===== config.mk =====
export PLATFORM = ihp-sg13g2
export DESIGN_NAME = pipe_ctrl
export DESIGN_NICKNAME = d
export VERILOG_FILES = /design/src/rtl/pipe_ctrl.sv
export SDC_FILE = /design/constraint.sdc
export NUM_CORES = 1
export LEC_CHECK = 0
export ABC_AREA = 1
export BUFFER_PORTS_ARGS = -buffer_cell sg13g2_buf_2
export CORE_MARGIN = 25
export CORE_UTILIZATION = 30
export CTS_CLUSTER_SIZE = 4
export DETAILED_ROUTE_END_ITERATION = 8
export MAX_ROUTING_LAYER = Metal4
export SLEW_MARGIN = 20
export SYNTH_ARGS = -nofsm -noshare
export SYNTH_HDL_FRONTEND = slang
export SYNTH_SLANG_ARGS = --single-unit
export TNS_END_PERCENT = 20

===== constraint.sdc =====
create_clock -name clock -period 0.9 [get_ports clock]
set_input_delay 0.045 -clock clock [delete_from_list [all_inputs] [get_ports clock]]
set_output_delay 0.045 -clock clock [all_outputs]
set_load 0.01 [all_outputs]

===== src/rtl/pipe_ctrl.sv =====
// pipe_ctrl: stall/flush scheduler for the in-order pipeline.
// It resolves three hazard sources: load-use, mul/div occupancy and
// control-flow redirect. The redirect case also kills stale fetches.
// Outputs are combinational from the current state and the inputs.
// Reset forces every output to 0.
// Optional feature macro: PIPE_CTRL_PERF_EN adds the stall and flush
// event counters.
module pipe_ctrl #(
    parameter int REG_ADDR_W  = 5,
    parameter int MDU_LAT     = 32,
    parameter int KILL_CYCLES = 1,
    parameter int CNT_W       = 6
) (
    input  logic                  clock,
    input  logic                  reset,
    input  logic [REG_ADDR_W-1:0] id_rs1,
    input  logic [REG_ADDR_W-1:0] id_rs2,
    input  logic                  id_rs1_used,
    input  logic                  id_rs2_used,
    input  logic [REG_ADDR_W-1:0] ex_rd,
    input  logic                  ex_mem_read,
    input  logic                  ex_mdu_start,
    input  logic                  ex_redirect,
    output logic                  pc_hold,
    output logic                  if_id_stall,
    output logic                  if_id_flush,
    output logic                  id_ex_stall,
    output logic                  id_ex_flush,
    output logic                  ex_stall,
    output logic                  mdu_done
`ifdef PIPE_CTRL_PERF_EN
    ,
    output logic [31:0]           perf_stall_cnt,
    output logic [31:0]           perf_flush_cnt
`endif
);

    typedef enum logic [1:0] {
        ST_RUN      = 2'd0,
        ST_MDU_WAIT = 2'd1,
        ST_KILL     = 2'd2
    } state_e;

    // Counter reload values. The start cycle counts as one busy cycle,
    // so MDU_WAIT begins at MDU_LAT-2.
    localparam logic [CNT_W-1:0] MDU_INIT  = CNT_W'(MDU_LAT - 2);
    localparam logic [CNT_W-1:0] KILL_INIT = CNT_W'(KILL_CYCLES - 1);
    localparam logic [CNT_W-1:0] CNT_ONE   = CNT_W'(1);

    state_e           state_q, state_d;
    logic [CNT_W-1:0] cnt_q, cnt_d;

    logic load_use_s;
    logic pc_hold_s, if_id_stall_s, if_id_flush_s;
    logic id_ex_stall_s, id_ex_flush_s, ex_stall_s, mdu_done_s;
    logic redirect_acc_s;

    // A load in EX feeds a source that ID reads. x0 never creates a hazard.
    assign load_use_s = ex_mem_read && (ex_rd != '0) &&
                        ((id_rs1_used && (id_rs1 == ex_rd)) ||
                         (id_rs2_used && (id_rs2 == ex_rd)));

    // Next-state and control decode. In RUN the priority is:
    // redirect, then mdu start, then load-use.
    always_comb begin
        state_d        = state_q;
        cnt_d          = cnt_q;
        pc_hold_s      = 1'b0;
        if_id_stall_s  = 1'b0;
        if_id_flush_s  = 1'b0;
        id_ex_stall_s  = 1'b0;
        id_ex_flush_s  = 1'b0;
        ex_stall_s     = 1'b0;
        mdu_done_s     = 1'b0;
        redirect_acc_s = 1'b0;
        case (state_q)
            ST_RUN: begin
                if (ex_redirect) begin
                    if_id_flush_s  = 1'b1;
                    id_ex_flush_s  = 1'b1;
                    redirect_acc_s = 1'b1;
                    if (KILL_CYCLES > 0) begin
                        state_d = ST_KILL;
                        cnt_d   = KILL_INIT;
                    end else begin
                        state_d = ST_RUN;
                    end
                end else if (ex_mdu_start) begin
                    if (MDU_LAT > 1) begin
                        pc_hold_s     = 1'b1;
                        if_id_stall_s = 1'b1;
                        id_ex_stall_s = 1'b1;
                        ex_stall_s    = 1'b1;
                        state_d       = ST_MDU_WAIT;
                        cnt_d         = MDU_INIT;
                    end else begin
                        mdu_done_s = 1'b1;
                    end
                end else if (load_use_s) begin
                    pc_hold_s     = 1'b1;
                    if_id_stall_s = 1'b1;
                    id_ex_flush_s = 1'b1;
                end else begin
                    state_d = ST_RUN;
                end
            end
            ST_MDU_WAIT: begin
                pc_hold_s     = 1'b1;
                if_id_stall_s = 1'b1;
                id_ex_stall_s = 1'b1;
                ex_stall_s    = 1'b1;
                if (cnt_q == '0) begin
                    mdu_done_s = 1'b1;
                    state_d    = ST_RUN;
                end else begin
                    cnt_d = cnt_q - CNT_ONE;
                end
            end
            ST_KILL: begin
                if_id_flush_s = 1'b1;
                if (ex_redirect) begin
                    id_ex_flush_s  = 1'b1;
                    redirect_acc_s = 1'b1;
                    cnt_d          = KILL_INIT;
                end else if (cnt_q == '0) begin
                    state_d = ST_RUN;
                end else begin
                    cnt_d = cnt_q - CNT_ONE;
                end
            end
            default: begin
                state_d = ST_RUN;
                cnt_d   = '0;
            end
        endcase
    end

    // Output gating: reset silences every control. A flush beats a stall
    // on if_id.
    always_comb begin
        if (reset) begin
            pc_hold     = 1'b0;
            if_id_stall = 1'b0;
            if_id_flush = 1'b0;
            id_ex_stall = 1'b0;
            id_ex_flush = 1'b0;
            ex_stall    = 1'b0;
            mdu_done    = 1'b0;
        end else begin
            pc_hold     = pc_hold_s;
            if_id_stall = if_id_stall_s && !if_id_flush_s;
            if_id_flush = if_id_flush_s;
            id_ex_stall = id_ex_stall_s && !id_ex_flush_s;
            id_ex_flush = id_ex_flush_s;
            ex_stall    = ex_stall_s;
            mdu_done    = mdu_done_s;
        end
    end

    // FSM state and down-counter. Reset aborts any wait or kill window.
    always_ff @(posedge clock or posedge reset) begin
        if (reset) begin
            state_q <= ST_RUN;
            cnt_q   <= '0;
        end else begin
            state_q <= state_d;
            cnt_q   <= cnt_d;
        end
    end

`ifdef PIPE_CTRL_PERF_EN
    // Event counters: cycles with the PC held, and accepted redirects.
    always_ff @(posedge clock or posedge reset) begin
        if (reset) begin
            perf_stall_cnt <= 32'd0;
            perf_flush_cnt <= 32'd0;
        end else begin
            perf_stall_cnt <= perf_stall_cnt + {31'd0, pc_hold};
            perf_flush_cnt <= perf_flush_cnt + {31'd0, redirect_acc_s};
        end
    end
`endif

endmodule


# After elaboration in Yosys (flattened, before gate mapping)
# Index checks and enable logic that the tools add are counted.
[totals] regBits=8 in_bits=22 output_inout_bits=7 word_cells=55
[op_classes] addsub=1 n_eq_ne=7 muxes=32 reduce_logical=13
[op_table] op="6-bit two-way mux" count=4
[op_table] op="6-bit one-hot mux with 3 select lines" count=1
[op_table] op="1-bit two-way mux" count=17
[op_table] op="5-bit equality test" count=2
[op_table] op="2-bit two-way mux" count=5
[op_table] op="1-bit one-hot mux with 2 select lines" count=4
[op_table] op="1-bit logical AND" count=6
[op_table] op="6-bit logical NOT" count=1
[op_table] op="2-bit one-hot mux with 3 select lines" count=1
[op_table] op="6-bit by 1-bit subtractor with 6-bit output, second input constant" count=1
[op_table] op="5-bit nonzero test" count=1
[op_table] op="4-bit != test, second input constant" count=1
[op_table] op="3-bit != test, second input constant" count=1
[op_table] op="2-bit by 1-bit equality test with 1-bit output, second input constant" count=1
[op_table] op="2-bit equality test, second input constant" count=1
[op_table] op="1-bit logical NOT" count=2
[op_table] op="2-bit logical NOT" count=1
[op_table] op="2-bit != test, second input constant" count=1
[op_table] op="2-bit AND reduction" count=1
[op_table] op="1-bit logical OR" count=1

# Longest topological paths before layout
# Gate-level depths: netlist of the first run.
[depth] word_depth=11 mapped_depth=10 depth_no_buf=10

# Worst setup path before layout of the first run
# OpenSTA, ideal clock, no wires.
[synth_timing] path_kind="register to register" startpoint="register cnt_q[0]" endpoint="register state_q[1]" setup_time_ns=0.119 arrival_time_ns=0.766 t_required_ns=0.781 setup_slack_ns=0.014 stages_incl_launch_ff=9 n_path_buf=0 period_less_slack_ns=0.886 cell_sequence="dfrbpq_1 -> nor3_2 -> nand2_2 -> nor2_2 -> nand2_2 -> o21ai_1 -> nand2_1 -> nand2_1 -> nand2_1"
[synth_via] elab_chain_len=4
[synth_lines] element="from (decl)" line="51" rtl="logic [CNT_W-1:0] cnt_q, cnt_d;"
[synth_lines] element="from (signal assigned)" line="167" rtl="cnt_q <= cnt_d;"
[synth_lines] element="6-bit logical NOT (*)" line="112, 125"
[synth_lines] element="2-bit two-way mux (*)"
[synth_lines] element="2-bit two-way mux"
[synth_lines] element="2-bit one-hot mux with 3 select lines (*)"
[synth_lines] element="to (signal assigned)" line="166" rtl="state_q <= state_d;"
[synth_lines] element="to (decl)" line="50" rtl="state_e state_q, state_d;"
# Mark *: on every way between the ends. The rest lies on a longest branch, timed or not. The select of a mux whose other input is x is not followed.
# A chain may end at the register's enable or synchronous reset.

# Final worst setup path of the first run
[layout_timing] startpoint="register cnt_q[1]" endpoint="register state_q[1]"
# Same word-level chain as after synthesis.

==> results.sh, run 1 <==
export IMPL_viasPerCell=5.09
export IMPL_cts_clk_slew_worst_paths_ns=0.05
export IMPL_wirelength_um=3060
export IMPL_die_w_um=114
export IMPL_dieArea_sq_um=13100
export IMPL_grt_pass1_vias=846
export IMPL_grt_max_degree=8
export IMPL_rows=16
export IMPL_reg2reg_from="cnt_q[1]"
export IMPL_crit_family="simple AND/OR/NAND/NOR gates"
export IMPL_design_power_total_mw=1.65
export IMPL_drv_slew=0
export IMPL_grt_pass1_wl_um=4950
export IMPL_wl_metal4_um=45
export IMPL_tap_cells=0
export IMPL_worstPathMaxFanout=3
export IMPL_clock_sinks=8
export IMPL_p_leak_nw=144
export IMPL_tightest_slew_ns=0.199
export IMPL_drtIter0Drc=37
export IMPL_hp_start="ex_mdu_start"
export IMPL_clock_latency_ns=0.16
export IMPL_drv_cap=0
export IMPL_die_y_um=114
export IMPL_cp_num_buf_inv=0
export IMPL_dpl_instance_area_sq_um=1550
export IMPL_maxSlewHeadroom=0.921
export IMPL_drt_metal2_wl_um=1630
export IMPL_hold_viol=0
export IMPL_synth_most_common_cell="nand2_1"
export IMPL_antenna_left=0
export IMPL_cp_startpoint="cnt_q[1]"
export IMPL_drv_fanout=0
export IMPL_netlist_area_sq_um=1240
export IMPL_synth_top_area_share=0.315
export IMPL_yosysWarnings=1
export IMPL_peakVddDrop_uv=7960
export IMPL_place_ws_ns=-0.0391
export IMPL_layout_setup_ws_ns=-0.0354
export IMPL_ctsHoldBuffers=0
export IMPL_fin_area_sq_um=1640
export IMPL_status="finished with violations"
export IMPL_reg2reg_to="state_q[1]"
export IMPL_synth_commonest_cells="29 x nand2_1, 22 x inv_1, 10 x nor2_1, 8 x dfrbpq_1, 6 x a21oi_1"
export IMPL_htree_levels=1
export IMPL_cp_required_ns=0.95
export IMPL_boundaryPins=29
export IMPL_finalWeightedCongestion=0.688
export IMPL_drive_gt1_frac=0.314
export IMPL_area_growth_pct=32.1
export IMPL_period_share=1.04
export IMPL_avgSynthCellArea_sq_um=11.1
export IMPL_cts_root_buf="buf_2"
export IMPL_n_antenna_cell=0
export IMPL_rsz0062_at_grt="yes"
export IMPL_dr_pass1_iters=4
export IMPL_dp_cells=147
export IMPL_arrival_ns=0.98
export IMPL_violations="setup timing"
export IMPL_rrSetupSlack_ns=-0.04
export IMPL_synth_distinct_cells=22
export IMPL_p_per_area_nw_per_um2=1010
export IMPL_path_cells="nor3_2, nand2_2, nor2_2, nand2_2, o21ai_1, nand2_1, nand2_1, nand2_1"
export IMPL_cpMostUsedCell="nand2_1"
export IMPL_dp_hpwl_um=2610
export IMPL_crit_type="flip-flop to flip-flop"
export IMPL_drc=0
export IMPL_ys_top_cells_by_area="dfrbpq_1 31%, nand2_1 17%, inv_1 9.6%"
export IMPL_crit_path_top_delay_cell="dfrbpq_2"
export IMPL_cts_buffers=3
export IMPL_core_area_sq_um=3860
export IMPL_yosysTopAreaCell="dfrbpq_1"
export IMPL_hp_class="input pin to flip-flop"
export IMPL_ys_seq_elements=8
export IMPL_grt_usage=0.0483
export IMPL_start_kind="flip-flop"
export IMPL_nets=180
export IMPL_holdPathStages=3
export IMPL_cp_end_kind="flip-flop"
export IMPL_timing_fmax_mhz=1070
export IMPL_skew_ns=0.00510
export IMPL_initial_core_util=0.322
export IMPL_antenna_found_initial=0
export IMPL_min_to="state_q[0]"
export IMPL_portBuffers=28
export IMPL_min_period_ns=0.935
export IMPL_synth_nets=134
export IMPL_cts_buffer_depth=2
export IMPL_wl_per_cell_um=19.6
export IMPL_cts_tree="built"
export IMPL_ff2ff_path_depth=8
export IMPL_finalSetupViolCount=4
export IMPL_vias=794
export IMPL_synth_seq_area_share=0.315
export IMPL_ys_flop_type="dfrbpq_1"
export IMPL_instances_no_fill=156
export IMPL_grt_ovfl_total=0
export IMPL_wl_metal3_um=1390
export IMPL_slowest_delay_ns=0.21
export IMPL_syn_inst=112
[sequential cells by signal, summed over array words and instances (netlist names)]
signal / flops
state_q: 2
cnt_q: 6
[tightest hold or removal path, delay by kind of cell]
kind	cells	cell delay, ns
simple gates	2	0.11
buf+inv	1	0.08
[how the worst max path moves through the flow]
| stage | endpoint | slack, ns | cells after the start |
|---|---|---|---|
| finish | state_q[1] | -0.04 | 8 |
| global route | mdu_done | -0.12 | 6 |
| CTS | mdu_done | -0.04 | 6 |
| detailed placement | state_q[1] | -0.04 | 8 |
| global placement | state_q[1] | -0.003 | 8 |
| floorplan | state_q[1] | 0.01 | 8 |
[layout make-up]
class / count / area (sq um)
multi-input cells: 79 / 720
flip-flops and latches: 8 / 399
fillers: 258 / 2220
inverters: 23 / 129
repair buffers: 43 / 368
clock buffers: 3 / 27.2
[metrics by stage]
step / utilization / TNS, ns / hold WS [ns]
final: 0.426 / -0.110 / 0.114
after global routing: 0.426 / -1.05 / 0.124
after CTS: 0.422 / -0.169 / 0.107
after detailed placement: 0.402 / -0.0690 / 0.268
after global placement: 0.402 / -0.00278 / 0.255
after floorplan: - / 0 / 0.125
[kinds of logic after synthesis]
logic type / Yosys count / synth area share
compound gates: 15 / 0.115
xor+xnor: 4 / 0.0467
buf+inv: 25 / 0.114
flops: 8 / 0.315
mux: 1 / 0.0146
simple gates: 59 / 0.395
[report_power, final]
part	total, mW	switching (mW)	internal, mW
combinational	0.755	0.413	0.341
clock	0.147	0.0809	0.0661
sequential	0.752	0.0707	0.682
[layer usage]
| metal | track usage | up-vias | share of wire |
|---|---|---|---|
| Metal1 | - | 443 | - |
| Metal2 | 0.0835 | 337 | 0.53 |
| Metal3 | 0.0585 | 14 | 0.45 |
| Metal4 | 0 | 0 | 0.015 |
| Metal5 | - | - | 0 |
[layout by cell type, fill, tap and decap left out, types with 3 or more instances in the layout]
master	instances
dfrbpq_2	4
nand2b_1	4
nand2_1	29
inv_1	21
nand3_1	4
o21ai_1	5
buf_1	12
a21oi_1	5
xor2_1	3
nor2_1	9
nor2_2	3
buf_2	34
a22oi_1	4
dfrbpq_1	4
[timing repair]
action	4_1_cts	5_1_grt
pin swaps	4	3
resized for setup	6	2
endpoints found under the setup margin	8	14
setup buffers	5	1
No activity file was read; power rests on OpenSTA's default activity.
==> run 2, diff against run 1 <==
--- a/config.mk
+++ b/config.mk
@@ -7,10 +7,10 @@
 export LEC_CHECK = 0
 export ABC_AREA = 1
 export BUFFER_PORTS_ARGS = -buffer_cell sg13g2_buf_2
-export CORE_MARGIN = 25
-export CORE_UTILIZATION = 30
+export CORE_AREA = 25 25 88 91
 export CTS_CLUSTER_SIZE = 4
 export DETAILED_ROUTE_END_ITERATION = 8
+export DIE_AREA = 0 0 113 116
 export MAX_ROUTING_LAYER = Metal4
 export SLEW_MARGIN = 20
 export SYNTH_ARGS = -nofsm -noshare
==> results.sh, run 2 (same netlist as run 1, synthesis figures left out) <==
export IMPL_largest_register_ffs=6
export IMPL_rrSetupSlack_ns=-0.01
export IMPL_maxSlewHeadroom=0.927
export IMPL_rows=17
export IMPL_arrival_ns=0.94
export IMPL_critPathCapture="cnt_q[2]"
export IMPL_drive_gt1_frac=0.311
export IMPL_tightest_slew_ns=0.182
export IMPL_hp_class="input pin to flip-flop"
export IMPL_p_per_area_nw_per_um2=982
export IMPL_ff2ff_path_depth=6
export IMPL_dieArea_sq_um=13100
export IMPL_grt_pass1_wl_um=4770
export IMPL_nets=175
export IMPL_n_antenna_cell=0
export IMPL_drtIter0Drc=32
export IMPL_reg2reg_to="cnt_q[2]"
export IMPL_power_share_switching=0.336
export IMPL_cp_end_kind="flip-flop"
export IMPL_core_area_sq_um=4010
export IMPL_start_kind="flip-flop"
export IMPL_cts_root_buf="buf_2"
export IMPL_p_clk_frac=0.087
export IMPL_clock_latency_ns=0.15
export IMPL_dr_pass1_iters=4
export IMPL_antenna_left=0
export IMPL_htree_levels=1
export IMPL_skew_ns=0.00529
export IMPL_top_register="cnt_q"
export IMPL_rsz0062_at_grt="yes"
export IMPL_layout_setup_ws_ns=-0.0120
export IMPL_violations="setup timing"
export IMPL_min_period_ns=0.912
export IMPL_reg2reg_from="state_q[0]"
export IMPL_die_w_um=113
export IMPL_grt_max_degree=8
export IMPL_finalSetupViolCount=4
export IMPL_period_share=1.01
export IMPL_grt_ovfl_total=0
export IMPL_grt_usage=0.0459
export IMPL_largestRegisters="cnt_q x6, state_q x2"
export IMPL_drv_cap=0
export IMPL_hold_viol=0
export IMPL_finalSetupTns_ns=-0.0244
export IMPL_vias=770
export IMPL_cp_startpoint="state_q[0]"
export IMPL_dp_hpwl_um=2610
export IMPL_cts_tree="built"
export IMPL_fin_area_sq_um=1620
export IMPL_cts_buffer_depth=2
export IMPL_dpl_instance_area_sq_um=1540
export IMPL_antenna_found_initial=0
export IMPL_drv_fanout=0
export IMPL_drc=0
export IMPL_final_common_cell="buf_2"
export IMPL_cts_clk_slew_worst_paths_ns=0.05
export IMPL_clock_sinks=8
export IMPL_tap_cells=0
export IMPL_seqPwrFrac=0.464
export IMPL_wirelength_um=3040
export IMPL_portBuffers=28
export IMPL_viasPerCell=5.10
export IMPL_status="finished with violations"
export IMPL_grt_pass1_vias=816
export IMPL_initial_core_util=0.310
export IMPL_cts_buffers=3
export IMPL_area_growth_pct=30.5
export IMPL_design_power_total_mw=1.59
export IMPL_nFillCells=279
export IMPL_crit_type="flip-flop to flip-flop"
export IMPL_boundaryPins=29
export IMPL_die_y_um=116
export IMPL_peakVddDrop_uv=14500
export IMPL_switching_power_uw=536
export IMPL_comb_power_share=0.449
export IMPL_internal_power_mw=1.06
export IMPL_drv_slew=0
export IMPL_timing_fmax_mhz=1100
export IMPL_cp_required_ns=0.93
export IMPL_p_leak_nw=153
export IMPL_wl_per_cell_um=20.1
export IMPL_most_common_layout_cells="32 x buf_2, 28 x nand2_1, 21 x inv_1"
export IMPL_worstPathMaxFanout=5
export IMPL_finalWeightedCongestion=0.677
## run 2: cell types whose count changed in the layout (fill, tap and decap cells not counted), sizes merged
cell / delta
buf: -5
## run 2: power by group through the flow
stage | Clock, mW | Sequential (mW) | Combinational (mW)
finish | 0.139 | 0.739 | 0.716
global route | 0.159 | 0.753 | 0.801
CTS | 0.145 | 0.740 | 0.699
detailed placement | 0 | 0.741 | 0.665
global placement | 0 | 0.739 | 0.651
floorplan | 0 | 0.731 | 0.446
## run 2: layout make-up
class | count | area [sq um] | share of cell area
sequential | 8 | 396 | 0.244
multi-input combinational | 79 | 728 | 0.448
clock buffer | 3 | 27.2 | 0.0168
timing repair buffer | 38 | 345 | 0.212
inverter | 23 | 129 | 0.0793
## run 2: worst max-delay path, stage by stage (launching register included)
cell      delay (ns)
dfrbpq_2        0.20
inv_1           0.06
nand2_1         0.10
o21ai_1         0.14
and2_2          0.17
o21ai_1         0.06
a22oi_1         0.07
## run 2: worst min path at each step
stage / start / endpoint / slack [ns] / cells after the start
6_report: ex_mdu_start / state_q[0] / 0.1 / 3
5_1_grt: ex_mdu_start / state_q[0] / 0.1 / 3
4_1_cts: ex_mdu_start / state_q[0] / 0.09 / 3
3_5_place_dp: ex_mdu_start / state_q[0] / 0.28 / 3
3_3_place_gp: ex_mdu_start / state_q[0] / 0.26 / 3
2_1_floorplan: reset / id_ex_flush / 0.13 / 1
## run 2: stage by stage
step                 util  cells  hold slack (ns)  setup slack, ns
global placement    0.385    146            0.261          -0.0257
detailed placement  0.385    146            0.283          -0.0220
CTS                 0.401    151           0.0950          -0.0221
global route        0.405    151           0.0963          -0.0981
floorplan               -    112            0.125           0.0145
finish              0.405    151           0.0990          -0.0120
## run 2: repair_timing
item,in CTS,in global routing
hold buffers,0,0
setup buffers,2,0
setup endpoints to repair,10,14
pin swaps,2,3
gates resized for setup,6,3
## run 2: per-layer routing
layer | vias up | global-route usage | wire length [um]
Metal5 | - | - | 0
Metal4 | 0 | 0 | 51
Metal3 | 8 | 0.0554 | 1410
Metal2 | 332 | 0.0798 | 1580
Metal1 | 430 | - | -
==> run 3, diff against run 2 <==
==> constraint.sdc (replaced) <==
create_clock -name clock -period 0.9 [get_ports clock]
set_input_delay 0.045 -clock clock [delete_from_list [all_inputs] [get_ports clock]]
set_output_delay 0.045 -clock clock [all_outputs]
set_load 0.005 [all_outputs]
==> results.sh, run 3 (same netlist as run 1, synthesis figures left out) <==
export IMPL_status="finished with violations"
export IMPL_violations="setup timing"
export IMPL_hold_ws_ns=0.0998
export IMPL_worstPathMaxFanout=6
export IMPL_n_antenna_cell=0
export IMPL_largest_register_ffs=6
export IMPL_place_ws_ns=-0.0220
export IMPL_peakVddDrop_uv=14500
export IMPL_dp_hpwl_um=2610
export IMPL_p_leak_nw=153
export IMPL_start_kind="flip-flop"
export IMPL_cts_clk_slew_worst_paths_ns=0.04
export IMPL_comb_power_share=0.446
export IMPL_portBuffers=28
export IMPL_hold_viol=0
export IMPL_tap_cells=0
export IMPL_tightest_slew_ns=0.182
export IMPL_vias=767
export IMPL_cp_end_kind="flip-flop"
export IMPL_antenna_found_initial=0
export IMPL_drv_cap=0
export IMPL_ctsHoldBuffers=0
export IMPL_final_common_cell="buf_2"
export IMPL_drc=0
export IMPL_layout_setup_ws_ns=-0.00248
export IMPL_clock_sinks=8
export IMPL_die_y_um=116
export IMPL_core_area_sq_um=4010
export IMPL_drtIter0Drc=33
export IMPL_grt_pass1_vias=816
export IMPL_top_register="cnt_q"
export IMPL_timing_fmax_mhz=1110
export IMPL_min_period_ns=0.902
export IMPL_viasPerCell=5.08
export IMPL_maxSlewHeadroom=0.927
export IMPL_p_clk_frac=0.088
export IMPL_ff2ff_path_depth=8
export IMPL_p_per_area_nw_per_um2=976
export IMPL_arrival_ns=0.94
export IMPL_skew_ns=0.00529
export IMPL_dr_pass1_iters=4
export IMPL_cts_buffer_depth=2
export IMPL_internal_power_mw=1.06
export IMPL_antenna_left=0
export IMPL_rrSetupSlack_ns=-0.002
export IMPL_boundaryPins=29
export IMPL_grt_ovfl_total=0
export IMPL_switching_power_uw=527
export IMPL_hp_start="ex_mdu_start"
export IMPL_finalWeightedCongestion=0.677
export IMPL_hp_class="input pin to flip-flop"
export IMPL_post_route_util=0.406
export IMPL_min_to="state_q[0]"
export IMPL_nFillCells=281
export IMPL_holdPathStages=3
export IMPL_design_power_total_mw=1.59
export IMPL_rsz0062_at_grt="yes"
export IMPL_dieArea_sq_um=13100
export IMPL_clock_latency_ns=0.15
export IMPL_most_common_layout_cells="32 x buf_2, 27 x nand2_1, 21 x inv_1"
export IMPL_grt_pass1_wl_um=4770
export IMPL_power_share_switching=0.332
export IMPL_grt_usage=0.0459
export IMPL_rows=17
export IMPL_cts_buffers=3
export IMPL_die_w_um=113
export IMPL_nets=175
export IMPL_drv_slew=0
export IMPL_cp_startpoint="state_q[1]"
export IMPL_drive_gt1_frac=0.318
export IMPL_cts_tree="built"
export IMPL_drv_fanout=0
export IMPL_seqPwrFrac=0.466
export IMPL_cts_root_buf="buf_2"
export IMPL_largestRegisters="cnt_q x6, state_q x2"
export IMPL_initial_core_util=0.310
export IMPL_period_share=1.00
export IMPL_htree_levels=1
export IMPL_finalSetupViolCount=1
export IMPL_grt_max_degree=8
export IMPL_crit_type="flip-flop to flip-flop"
export IMPL_reg2reg_from="state_q[1]"
export IMPL_wl_per_cell_um=20.2
export IMPL_reg2reg_to="state_q[0]"
export IMPL_area_growth_pct=30.8
export IMPL_cp_required_ns=0.93
export IMPL_wirelength_um=3040
[run 3: changes by cell type in the layout (fill, tap and decap cells not counted)]
cell / change
nand2_1: -1
nand2_2: +1
[run 3: worst max-delay path by stage]
stage          slack, ns  cells past startpoint          end
6_report          -0.002                      8   state_q[0]
5_1_grt             -0.1                      5  if_id_stall
4_1_cts            -0.01                      5  if_id_stall
3_5_place_dp       -0.02                      6     cnt_q[2]
3_3_place_gp       -0.03                      6     cnt_q[2]
2_1_floorplan       0.01                      8   state_q[1]
[run 3: critical path: stages (launching register included)]
cell and delay, ns:
dfrbpq_2 0.22, nor3_2 0.11, buf_2 0.11, inv_2 0.03
nor2_2 0.08, nand3_1 0.09, nand2_1 0.06, nand2_1 0.05
nand2_1 0.03
[run 3: area by class of cell]
class	count	area, sq um	share of cell area
clock buffer	3	27.2	0.0167
timing repair buffer	38	345	0.212
inverter	23	129	0.0792
sequential	8	396	0.243
multi-input combinational	79	731	0.449
[run 3: per-layer routing]
layer	global-route usage	wire length [um]	vias up
Metal5	-	0	-
Metal4	0	51	0
Metal3	0.0554	1410	8
Metal2	0.0798	1590	329
Metal1	-	-	430
[run 3: timing repair]
| item | in CTS | in global routing |
|---|---|---|
| setup endpoints to repair | 10 | 14 |
| pin swaps | 2 | 4 |
| setup buffers | 2 | 0 |
| resized for setup | 6 | 4 |
[run 3: through the flow]
step	setup TNS (ns)	std cells	instance area, sq um
detailed placement	-0.0518	146	1540
CTS	-0.0356	151	1610
floorplan	0	112	1240
finish	-0.00248	151	1630
global placement	-0.0448	146	1540
global route	-0.906	151	1630
[run 3: power groups by stage]
stage / logic (mW) / clock network, mW / registers, mW
6_report: 0.708 / 0.139 / 0.741
5_1_grt: 0.795 / 0.159 / 0.754
4_1_cts: 0.687 / 0.145 / 0.740
3_5_place_dp: 0.653 / 0 / 0.741
3_3_place_gp: 0.639 / 0 / 0.739
2_1_floorplan: 0.434 / 0 / 0.731
